==> src/rtl/elevator_request_scheduler.sv <==
// Elevator request scheduler: latches floor calls and steers the car with IDLE/UP/DOWN/DOOR sequencing.
// Optional fire recall is compiled in with `define ELEVATOR_FIRE_RECALL_EN; otherwise fire_recall is ignored.
module elevator_request_scheduler #(
  parameter int unsigned DWELL_CYCLES = 4
) (
  input  logic        clk,
  input  logic        rst,
  input  logic [15:0] btn,
  input  logic [3:0]  cur_floor,
  input  logic        fire_recall,
  output logic [3:0]  floor_req,
  output logic [15:0] pending,
  output logic        door_open,
  output logic        dir_up,
  output logic        busy
);

  localparam int unsigned NF = 16;
  localparam int unsigned FW = 4;
  localparam int unsigned DW = 8;
  localparam logic [DW-1:0] DWELL_LAST = DW'(DWELL_CYCLES - 1);

  typedef enum logic [1:0] {
    S_IDLE = 2'd0,
    S_UP   = 2'd1,
    S_DOWN = 2'd2,
    S_DOOR = 2'd3
  } state_e;

  state_e          state_q, state_d;
  logic [NF-1:0]   pending_q, pending_d;
  logic [FW-1:0]   floor_req_q, floor_req_d;
  logic            dir_up_q, dir_up_d;
  logic            door_open_q, door_open_d;
  logic            busy_q, busy_d;
  logic [DW-1:0]   dwell_q, dwell_d;
  logic [1:0]      sync_q;

  logic            run;
  logic            recall;
  logic            recall_act;
  logic [NF-1:0]   clr;
  logic [NF-1:0]   pend_m;
  logic            has_above, has_below;
  logic [FW-1:0]   above_idx, below_idx;
  logic [FW-1:0]   dist_above, dist_below;
  logic            idle_go_up;
  logic            arrive;
  logic            dwell_done;

`ifdef ELEVATOR_FIRE_RECALL_EN
  assign recall = fire_recall;
`else
  logic fire_recall_unused;
  assign fire_recall_unused = fire_recall;
  assign recall = 1'b0;
`endif

  // Reset release is resynchronised; the FSM stays in IDLE until it has propagated.
  assign run        = sync_q[1];
  assign recall_act = recall & run;

  // Clearing the served floor wins over any press at that floor.
  assign clr       = (state_q == S_DOOR) ? (NF'(1) << cur_floor) : '0;
  assign pend_m    = pending_q & ~clr;
  assign pending_d = recall_act ? '0 : ((pending_q | btn) & ~clr);

  // Nearest pending floor strictly above and strictly below the car; no wrap at 0/15.
  always_comb begin
    has_above = 1'b0;
    above_idx = '0;
    has_below = 1'b0;
    below_idx = '0;
    for (int i = int'(NF) - 1; i >= 0; i--) begin
      if (pend_m[i] && (FW'(i) > cur_floor)) begin
        has_above = 1'b1;
        above_idx = FW'(i);
      end
    end
    for (int i = 0; i < int'(NF); i++) begin
      if (pend_m[i] && (FW'(i) < cur_floor)) begin
        has_below = 1'b1;
        below_idx = FW'(i);
      end
    end
  end

  assign dist_above = above_idx - cur_floor;
  assign dist_below = cur_floor - below_idx;
  assign idle_go_up = has_above && (!has_below || (dist_above <= dist_below));
  assign arrive     = (cur_floor == floor_req_q) && pend_m[cur_floor];
  assign dwell_done = (dwell_q == DWELL_LAST);

  // State and registered outputs.
  always_ff @(posedge clk or negedge rst) begin
    if (!rst) begin
      state_q     <= S_IDLE;
      pending_q   <= '0;
      floor_req_q <= '0;
      dir_up_q    <= 1'b1;
      door_open_q <= 1'b0;
      busy_q      <= 1'b0;
      dwell_q     <= '0;
      sync_q      <= '0;
    end else begin
      state_q     <= state_d;
      pending_q   <= pending_d;
      floor_req_q <= floor_req_d;
      dir_up_q    <= dir_up_d;
      door_open_q <= door_open_d;
      busy_q      <= busy_d;
      dwell_q     <= dwell_d;
      sync_q      <= {sync_q[0], 1'b1};
    end
  end

  // Next-state selection.
  always_comb begin
    state_d = state_q;
    if (!run) begin
      state_d = S_IDLE;
    end else if (recall_act) begin
      state_d = (cur_floor == '0) ? S_IDLE : S_DOWN;
    end else begin
      case (state_q)
        S_IDLE: begin
          if (pend_m[cur_floor])  state_d = S_DOOR;
          else if (idle_go_up)    state_d = S_UP;
          else if (has_below)     state_d = S_DOWN;
        end
        S_UP: begin
          if (arrive)             state_d = S_DOOR;
          else if (has_above)     state_d = S_UP;
          else if (has_below)     state_d = S_DOWN;
          else                    state_d = S_IDLE;
        end
        S_DOWN: begin
          if (arrive)             state_d = S_DOOR;
          else if (has_below)     state_d = S_DOWN;
          else if (has_above)     state_d = S_UP;
          else                    state_d = S_IDLE;
        end
        S_DOOR: begin
          if (dwell_done) begin
            if (dir_up_q)         state_d = has_above ? S_UP : (has_below ? S_DOWN : S_IDLE);
            else                  state_d = has_below ? S_DOWN : (has_above ? S_UP : S_IDLE);
          end
        end
        default:                  state_d = S_IDLE;
      endcase
    end
  end

  // Output/datapath next values, keyed on the state being entered.
  always_comb begin
    floor_req_d = floor_req_q;
    dir_up_d    = dir_up_q;
    door_open_d = (state_d == S_DOOR);
    busy_d      = (state_d != S_IDLE);
    dwell_d     = '0;
    if (recall_act) begin
      floor_req_d = '0;
      dir_up_d    = 1'b0;
      door_open_d = (cur_floor == '0);
    end else begin
      case (state_d)
        S_IDLE: floor_req_d = cur_floor;
        S_UP: begin
          floor_req_d = above_idx;
          dir_up_d    = 1'b1;
        end
        S_DOWN: begin
          floor_req_d = below_idx;
          dir_up_d    = 1'b0;
        end
        S_DOOR: begin
          floor_req_d = cur_floor;
          dwell_d     = (state_q == S_DOOR) ? (dwell_q + DW'(1)) : '0;
        end
        default: floor_req_d = cur_floor;
      endcase
    end
  end

  assign floor_req = floor_req_q;
  assign pending   = pending_q;
  assign door_open = door_open_q;
  assign dir_up    = dir_up_q;
  assign busy      = busy_q;

endmodule

==> config.mk <==
export PLATFORM = ihp-sg13g2
export DESIGN_NAME = elevator_request_scheduler
export DESIGN_NICKNAME = d
export VERILOG_FILES = /design/src/rtl/elevator_request_scheduler.sv
export SDC_FILE = /design/constraint.sdc
export NUM_CORES = 1
export LEC_CHECK = 0
export ABC_AREA = 0
export BUFFER_PORTS_ARGS = -buffer_cell sg13g2_buf_2
export CELL_PAD_IN_SITES_DETAIL_PLACEMENT = 1
export CELL_PAD_IN_SITES_GLOBAL_PLACEMENT = 1
export CORE_AREA = 24 24 165 112
export CTS_CLUSTER_SIZE = 8
export DETAILED_ROUTE_END_ITERATION = 7
export DIE_AREA = 0 0 189 136
export PLACE_DENSITY_LB_ADDON = 0.1
export SYNTH_ARGS = -nofsm -noshare
export SYNTH_HDL_FRONTEND = slang
export SYNTH_SLANG_ARGS = --single-unit
==> constraint.sdc <==
create_clock -name clk -period 7 [get_ports clk]
set_input_delay 0.35 -clock clk [delete_from_list [all_inputs] [get_ports clk]]
set_output_delay 0.35 -clock clk [all_outputs]
set_load 0.005 [all_outputs]
### Word-level counts from Yosys, hierarchy flattened

Index checks and enable logic that the tools add are counted.

| word-level totals | value |
|---|---|
| flip-flop bits (word level) | 35 |
| input bits | 23 |
| output and inout bits | 23 |
| word-level logic and storage cells | 174 |

| cells by class | value |
|---|---|
| add/subtract/negate cells | 3 |
| magnitude comparators | 32 |
| eq/ne operators | 8 |
| shifts and indexed selects | 1 |
| muxes and demuxes | 79 |
| bitwise logic cells | 4 |
| reductions and logical operators | 39 |

Operator list:

| kind | number |
|---|---|
| 4-bit 2-to-1 mux | 28 |
| 1-bit 2-to-1 mux | 33 |
| 16-bit bitwise AND | 2 |
| 4-bit greater-than comparator (first input constant) | 8 |
| 1-bit logical AND | 32 |
| 4-bit < comparator (first input constant) | 7 |
| 2-bit 2-to-1 mux | 11 |
| 3-bit by 4-bit greater-than comparator with 1-bit output (first input constant) | 4 |
| 3-bit by 4-bit < comparator with 1-bit output (first input constant) | 4 |
| 16-bit 2-to-1 mux | 1 |
| 8-bit 2-to-1 mux | 2 |
| 16-bit NOT | 1 |
| 16-bit bitwise OR | 1 |
| 1-bit by 4-bit << shifter with 16-bit output (first input constant) | 1 |
| 4-bit one-hot mux with 3 select lines | 1 |
| 8-bit by 1-bit adder with 8-bit output (second input constant) | 1 |
| 2-bit equality test (second input constant) | 4 |
| 8-bit by 2-bit equality test with 1-bit output (second input constant) | 1 |
| 2-bit by 4-bit greater-than comparator with 1-bit output (first input constant) | 2 |
| 1-bit by 4-bit < comparator with 1-bit output (first input constant) | 2 |
| 2-bit by 4-bit < comparator with 1-bit output (first input constant) | 2 |
| 2-bit one-hot mux with 4 select lines | 1 |
| 4-bit subtractor | 2 |
| 4-bit by 5-bit < comparator with 1-bit output (second input constant) | 1 |
| other kinds (11) | 14 |

### Depth between registers and ports, before layout

Gate-level depths: netlist (run 1).

| depth | value |
|---|---|
| depth in word-level cells | 31 |
| gate-level depth with buffers | 19 |
| depth with buffers taken out | 13 |

### Worst setup path after synthesis (run 1)

OpenSTA, ideal clock, no wires.

| path | value |
|---|---|
| path type | in2reg |
| start point | in cur_floor[1] |
| end point | reg dwell_q[1] |
| setup time | 128 ps |
| data arrival time | 2292 ps |
| data required time | 6872 ps |
| path slack | 4580 ps |
| stages | 17 |
| path buffers | 4 |
| cell sequence | buf_8 buf_16 nor2b_1 or3_1 a221oi_1 nor2_1 a221oi_1 mux2_2 buf_8 a21oi_1 a22oi_1 a221oi_1 or4_1 nand3_1 nand2b_1 buf_4 nor3_2 |

| on the way | value |
|---|---|
| word-level cells in the longest chain between the ends | 30 |
| elaborated cells on any way between the ends | 148 |
| classes of those cells | add/sub (2); order compare (31); eq/ne (2); shift (1); mux (76); bitwise (2); reduce/logical (34) |

Ends and longest elaborated chain:

| element | line | RTL |
|---|---|---|
| from (decl) | 9 | `input logic [3:0] cur_floor,` |
| parallel branches: the longest is 26 deep, another holds 4-bit greater-than comparator | -- |  |
| 2-bit one-hot mux with 4 select lines (*) | 125 | `case (state_q)` |
| 2-bit 2-to-1 mux (*) | 120 | `if (!run) begin` |
| 2-bit equality test (*) | 166 | `case (state_d)` |
| 8-bit 2-to-1 mux (*) | 166 |  |
| net dwell_d[1] | 36 | `logic [DW-1:0] dwell_q, dwell_d;` |
| to (signal assigned) | 112 | `dwell_q <= dwell_d;` |
| to (decl) | 36 |  |

Mark *: on every way through the listed nets, which the timed path passes. The select of a mux whose other input is x is not followed.
A chain may end at the register's enable or synchronous reset.

### Final worst setup path (run 1)

| path | value |
|---|---|
| start point | in cur_floor[0] |
| end point | reg dwell_q[5] |

Same word-level chain as after synthesis.

==> metrics.log, run 1 <==
[metrics] Crit Path Category: in -> reg
[metrics] source of the worst hold timing path: sync_q[0]$_DFF_PN0_
[metrics] # clock sinks: 35
[metrics] time the final worst path needs with I/O delays and setup: 3350 ps
[metrics] via density per instance: 6.83
[metrics] Tightest Hold Check Type: reg -> reg
[metrics] number of failing setup endpoints in the final timing report: 0
[metrics] library cell with the highest instance count after synthesis: sg13g2_o21ai_1
[metrics] TritonCTS clock tree: done
[metrics] biggest fanout along the worst timing path: 8
[metrics] RSZ-0062 raised after global routing: no
[metrics] P per Cell Area: 106 nW/um^2
[metrics] hold bufs inserted after CTS: 0
[metrics] final period utilization: 47.8%
[metrics] CP arrival: 3390 ps
[metrics] setup slack after layout: 3650 ps
[metrics] Worst Path Required: 7040 ps
[metrics] Avg Synthesized Cell Area: 13.2 um^2
[metrics] I/O Pins: 46
[metrics] antenna-violating nets left: 0
[metrics] number of buffers on the longest clock path: 2
[metrics] post-synthesis instance area: 5760 um^2
[metrics] number of global-route vias before repair: 3,553
[metrics] Util after Layout: 52.9%
[metrics] Max rail drop VDD: 0.938 mV
[metrics] library cell with the largest summed area after synthesis: sg13g2_dfrbpq_1
[metrics] buffer type at the clock tree root: sg13g2_buf_8
[metrics] post-detailed-placement cell area: 5950 um^2
[metrics] clock tree skew after final layout: 4.94 ps
[metrics] DRC: 0
[metrics] half-perimeter wire length of the detailed placement result: 12.4 mm
[metrics] Worst Max-Slew Pin Slew: 460 ps
[metrics] Synth Warn #: 1
[metrics] initial core utilization: 49.2%
[metrics] placeable core area: 11,700 um^2
[metrics] TritonCTS buffer count: 9
[metrics] number of instances resized during post-cts repair: 0
[metrics] leakage power of the design: 322 nW
[metrics] pins over their fanout limit: 0
[metrics] total track usage: 8.21%
[metrics] Metal2 Resource Use GR: 18.0%
[metrics] commonest register cell after synthesis: sg13g2_dfrbpq_1
[metrics] GRT Max-Usage Layer: Metal2
[metrics] run status: completed
[metrics] Routed Metal2 length: 6.83 mm
[metrics] share of post-route cells with drive strength above 1: 14.1%
[metrics] die area: 25,700 um^2
[metrics] Placement Setup Slack: 3520 ps
[metrics] headroom to the max-slew limit: 81.6%
[metrics] main area contributors after synthesis: sg13g2_dfrbpq_1 (30%), sg13g2_o21ai_1 (6.8%), sg13g2_a22oi_1 (5.8%)
[metrics] 1st-pass router iterations: 4
[metrics] Critical Path End Type: register
[metrics] total area of sequential cells: 1710 um^2
[metrics] drt first-iter violations: 248
[metrics] count of endpoints failing hold in the final timing report: 0
[metrics] Metal4 Track Usage GR: 0%
[metrics] worst-skew pair later-pin latency: 170 ps
[metrics] number of tapcells: 0
[metrics] number of instances in the synthesized netlist: 436
[metrics] share of the synthesized area in the top cell type: 29.8%
[metrics] Final GP Congestion: 0.512
[metrics] count of placed standard cells in the final layout, fillers left out: 491
[metrics] Max H-tree Level: 3
[metrics] # Max-Cap Violations: 0
[metrics] Port Buffer Count: 44
[metrics] largest net degree at the start of global routing: 9
[metrics] Synth Net Count: 459
[metrics] Metal3 routing resource usage after global routing: 15.1%
[metrics] clock edge transition at the registers on the reported setup and hold paths: 30 ps
[metrics] Post-CTS Setup Inserts: 0
[metrics] Area growth, synth to finish: 7.50%
[metrics] global-route wire length before repair: 24.0 mm
[metrics] fmax: 0.299 GHz
[metrics] count of vias placed by the detailed router: 3,354
[metrics] worst reg2reg path startpoint: pending[2]$_DFF_PN0_
[metrics] Worst Hold Path Cells: 0
[metrics] final antenna diode count: 0
[metrics] Die Width: 189 um
[metrics] initial antenna violation count: 0
[metrics] Setup crit start: cur_floor[0]
[metrics] Post-synth top cells: sg13g2_o21ai_1 (43), sg13g2_nor2_1 (37), sg13g2_a21oi_1 (36)
[metrics] number of cells on the worst reg-to-reg path: 14
[metrics] footprint of the multi-input gates: 3400 um^2
[metrics] post-synth cell types: 38
[metrics] wire length on Metal3: 8.12 mm
[metrics] final-layout setup total negative slack: 0 ps
[metrics] Cells after DPL: 477
[metrics] Non-Filler Cell Area, Final: 6190 um^2
[metrics] filler cell count in the final layout: 867
[metrics] kind of start point of the critical path: input port
[metrics] average routed wire per standard cell: 31.1 um
[metrics] count of pins over their slew limit: 0
[metrics] flip-flop and latch count after synthesis: 35
[metrics] post-detailed-routing wire length: 15.2 mm
[metrics] GRT Residual Overflow: 0
[metrics] number of cell rows: 22
[metrics] post-synthesis sequential area ratio: 29.8%
[metrics] post-layout net count: 511
[metrics] Die Span Y: 136 um
[metrics] routed length on Metal4: 295 um
==> power by group <==
part           switching, mW  total [mW]  internal (mW)
sequential            0.0148       0.309          0.294
clock                 0.0617       0.158         0.0964
combinational          0.113       0.187         0.0730
==> state kept, by name, summed over array words and instances, names as in the netlist <==
| register | count |
|---|---|
| pending | 16 |
| dwell_q | 8 |
| floor_req | 4 |
| state_q | 2 |
| sync_q | 2 |
| busy | 1 |
| dir_up | 1 |
| door_open | 1 |
==> critical path: stages <==
cell	delay (ps)
sg13g2_buf_2	80
sg13g2_buf_1	160
sg13g2_buf_1	190
sg13g2_or2_1	210
sg13g2_a22oi_1	150
sg13g2_nor2_1	80
sg13g2_a221oi_1	420
sg13g2_or3_1	210
sg13g2_nand3_1	230
sg13g2_a21oi_1	130
sg13g2_a22oi_1	130
sg13g2_a221oi_1	180
sg13g2_or4_1	170
sg13g2_nand3_1	160
sg13g2_nand2b_1	210
sg13g2_buf_1	220
sg13g2_nor3_2	120
==> per-stage QoR <==
stage | hold WS [ps] | total power [mW]
6_report | 196 | 0.654
5_1_grt | 200 | 0.689
4_1_cts | 198 | 0.656
3_5_place_dp | 197 | 0.495
3_3_place_gp | 184 | 0.491
2_1_floorplan | 184 | 0.442
==> final timing paths <==
check | endpoint | slack [ps]
setup / recovery | dwell_q[5]$_DFF_PN0_ | 3650
hold / removal | sync_q[1]$_DFF_PN0_ | 200
setup reg to reg | dwell_q[5]$_DFF_PN0_ | 4050
hold reg to reg | sync_q[1]$_DFF_PN0_ | 200
max in group asynchronous | pending[14]$_DFF_PN0_ | 6020
min in group asynchronous | dwell_q[6]$_DFF_PN0_ | 400
==> cells by family (layout without fill, tap and decap cells) <==
logic type / after synthesis / in the layout / synth area share [%]
mux: 6 / 6 / 2.96
simple gates: 174 / 174 / 28.0
flops: 35 / 35 / 29.8
compound gates: 134 / 134 / 24.0
xor+xnor: 16 / 16 / 4.03
other cells: 1 / 1 / 0.126
buf+inv: 70 / 125 / 11.0
==> placed cells by master, fill, tap and decap left out, types with 13 or more instances in the layout <==
master,n
sg13g2_buf_1,34
sg13g2_nor2b_1,13
sg13g2_a21oi_1,36
sg13g2_inv_1,37
sg13g2_dfrbpq_1,35
sg13g2_or2_1,13
sg13g2_o21ai_1,43
sg13g2_nor2_1,37
sg13g2_a22oi_1,31
sg13g2_nand3_1,15
sg13g2_nand2b_1,15
sg13g2_buf_2,44
sg13g2_nand2_1,25
==> area by class of cell <==
cell class              instances  share of cell area [%]
clock buffers                   9                    3.43
repair buffers                 78                    10.4
inverters                      33                    2.93
multi-input cells             330                    55.0
clock inverters                 5                   0.440
tie cells                       1                   0.117
flip-flops and latches         35                    27.7
==> layer usage <==
layer   part of all wire [%]  vias up
Metal1                     -     1668
Metal2                    45     1628
Metal3                    53       58
Metal4                   1.9        0
Metal5                     0        -
Power figures use the tool's default switching activity.
==> run 2: changes to the inputs <==
CORE_AREA = 24 24 178 120   (was 24 24 165 112)
DIE_AREA = 0 0 202 144   (was 0 0 189 136)
clock period = 2.9 ns   (was 7 ns; I/O delays follow)
==> run 2 against run 1 <==
  * Cell count increased by 4.3%
  * Largest power group unchanged
  * Sequential share of layout area decreased by 0.79 points
  * Critical path type is now reg -> reg
  * Flip-flop and latch count unchanged
  * Clock skew decreased by 1.0 ps
  * Final area increased by 2.9%
  * Register-to-register slack got worse by 3800 ps
  * Clock power increased by 150%
  * Setup slack got worse by 3400 ps
  * Wire length increased by 4.1%
==> metrics.log, run 2 (synthesis gave the netlist of run 1 again) <==
[metrics] most common library cell in the layout ignoring fill and taps: sg13g2_buf_1
[metrics] drt first-iter violations: 202
[metrics] net switching power: 473 uW
[metrics] Worst Hold Path Cells: 3
[metrics] half-perimeter wire length of the detailed placement result: 13.1 mm
[metrics] Util after Layout: 45.7%
[metrics] clock tree skew after final layout: 3.91 ps
[metrics] final period utilization: 90.7%
[metrics] number of cells on the worst reg-to-reg path: 14
[metrics] kind of start point of the critical path: register
[metrics] final-layout setup total negative slack: 0 ps
[metrics] Die Width: 202 um
[metrics] clock edge transition at the registers on the reported setup and hold paths: 30 ps
[metrics] Max H-tree Level: 3
[metrics] Die Span Y: 144 um
[metrics] count of pins over their slew limit: 0
[metrics] Worst Max-Slew Pin Slew: 327 ps
[metrics] number of buffers on the longest clock path: 2
[metrics] leakage power of the design: 454 nW
[metrics] number of cell rows: 24
[metrics] number of tapcells: 0
[metrics] count of endpoints failing hold in the final timing report: 0
[metrics] number of global-route vias before repair: 3,602
[metrics] Crit Path Category: reg -> reg
[metrics] average routed wire per standard cell: 31.0 um
[metrics] die area: 29,100 um^2
[metrics] post-detailed-placement cell area: 6090 um^2
[metrics] initial antenna violation count: 0
[metrics] run status: completed
[metrics] net switching share of the total power: 29.4%
[metrics] Internal: 1.14 mW
[metrics] TritonCTS buffer count: 9
[metrics] # clock sinks: 35
[metrics] time the final worst path needs with I/O delays and setup: 2630 ps
[metrics] antenna-violating nets left: 0
[metrics] proportion of power drawn by flip-flops and latches: 46.5%
[metrics] TritonCTS clock tree: done
[metrics] initial core utilization: 41.3%
[metrics] DRC: 0
[metrics] combinational share of power: 29.2%
[metrics] buffer type at the clock tree root: sg13g2_buf_8
[metrics] Worst Path Required: 2930 ps
[metrics] top library cells by usage in the layout, fill and taps aside: sg13g2_buf_1 (50), sg13g2_buf_2 (48), sg13g2_o21ai_1 (43)
[metrics] Tightest Hold Check Type: in -> reg
[metrics] fmax: 0.380 GHz
[metrics] Critical Path End Type: register
[metrics] filler cell count in the final layout: 1,043
[metrics] post-detailed-routing wire length: 15.9 mm
[metrics] number of failing setup endpoints in the final timing report: 0
[metrics] P per Cell Area: 253 nW/um^2
[metrics] Area growth, synth to finish: 10.6%
[metrics] Max rail drop VDD: 3.54 mV
[metrics] RSZ-0062 raised after global routing: no
[metrics] headroom to the max-slew limit: 87.0%
[metrics] count of vias placed by the detailed router: 3,338
[metrics] hold bufs inserted after CTS: 0
[metrics] via density per instance: 6.52
[metrics] Port Buffer Count: 44
[metrics] Placement Setup Slack: 29.1 ps
[metrics] largest net degree at the start of global routing: 9
[metrics] setup slack after layout: 270 ps
[metrics] total track usage: 7.19%
[metrics] Final GP Congestion: 0.486
[metrics] post-layout net count: 532
[metrics] I/O Pins: 46
[metrics] placeable core area: 13,900 um^2
[metrics] smallest hold slack: 146 ps
[metrics] global-route wire length before repair: 24.6 mm
[metrics] GRT Residual Overflow: 0
[metrics] pins over their fanout limit: 0
[metrics] 1st-pass router iterations: 4
[metrics] number of flip-flops under the largest register name: 16
[metrics] count of placed standard cells in the final layout, fillers left out: 512
[metrics] final antenna diode count: 0
[metrics] fraction of power consumed by the clock network: 24.3%
[metrics] total chip power: 1.61 mW
[metrics] CP arrival: 2660 ps
[metrics] share of post-route cells with drive strength above 1: 14.6%
[metrics] # Max-Cap Violations: 0
[metrics] biggest fanout along the worst timing path: 8
[metrics] worst-skew pair later-pin latency: 170 ps
[metrics] Non-Filler Cell Area, Final: 6370 um^2
[metrics] Cells after DPL: 494
run 2: cell types whose count changed in the layout (fill, tap and decap cells not counted):
cell	change
sg13g2_nand2b_2	+1
sg13g2_nand2b_1	-1
sg13g2_buf_1	+16
sg13g2_buf_8	+1
sg13g2_buf_2	+4
run 2: power by group through the flow:
stage	Clock, mW	Combinational (mW)	Sequential (mW)
2_1_floorplan	0	0.331	0.735
3_3_place_gp	0	0.454	0.754
3_5_place_dp	0	0.462	0.755
4_1_cts	0.396	0.465	0.750
5_1_grt	0.420	0.521	0.757
6_report	0.391	0.470	0.748
run 2: area by class of cell:
class	count	area (um^2)	share of cell area (%)
Tie cell	1	7.26	0.114
Clock buffer	9	212	3.33
Multi-Input combinational cell	330	3410	53.5
Timing Repair Buffer	99	822	12.9
Sequential cell	35	1710	26.9
Inverter	33	181	2.85
Clock inverter	5	27.2	0.427
run 2: final timing paths:
| path | from | to | slack [ps] |
|---|---|---|---|
| max | pending[4]$_DFF_PN0_ | floor_req[1]$_DFF_PN0_ | 270 |
| min | btn[4] | pending[4]$_DFF_PN0_ | 150 |
| max reg2reg | pending[4]$_DFF_PN0_ | floor_req[1]$_DFF_PN0_ | 270 |
| min reg2reg | sync_q[0]$_DFF_PN0_ | sync_q[1]$_DFF_PN0_ | 200 |
| max in group asynchronous | rst | pending[12]$_DFF_PN0_ | 2120 |
| min in group asynchronous | rst | dwell_q[1]$_DFF_PN0_ | 220 |
run 2: per-layer routing:
| metal | GRT usage, % | wire length (um) |
|---|---|---|
| Metal5 | 0 | 0 |
| Metal4 | 0 | 168 |
| Metal3 | 14.0 | 8570 |
| Metal2 | 14.8 | 7140 |
run 2: what timing repair did:
| item | CTS | global route |
|---|---|---|
| resized for setup | 0 | 1 |
| setup buffers | 0 | 4 |
| setup endpoints to repair | 0 | 10 |
run 2: critical path, cell delays in order (launching register included):
cell,delay (ps)
sg13g2_dfrbpq_1,280
sg13g2_buf_1,190
sg13g2_nand4_1,150
sg13g2_and4_1,150
sg13g2_a21oi_2,120
sg13g2_a221oi_1,120
sg13g2_a221oi_1,180
sg13g2_buf_2,150
sg13g2_nand4_1,120
sg13g2_o21ai_1,140
sg13g2_a221oi_1,130
sg13g2_or4_1,270
sg13g2_and3_1,170
sg13g2_a21o_2,180
sg13g2_o21ai_1,120
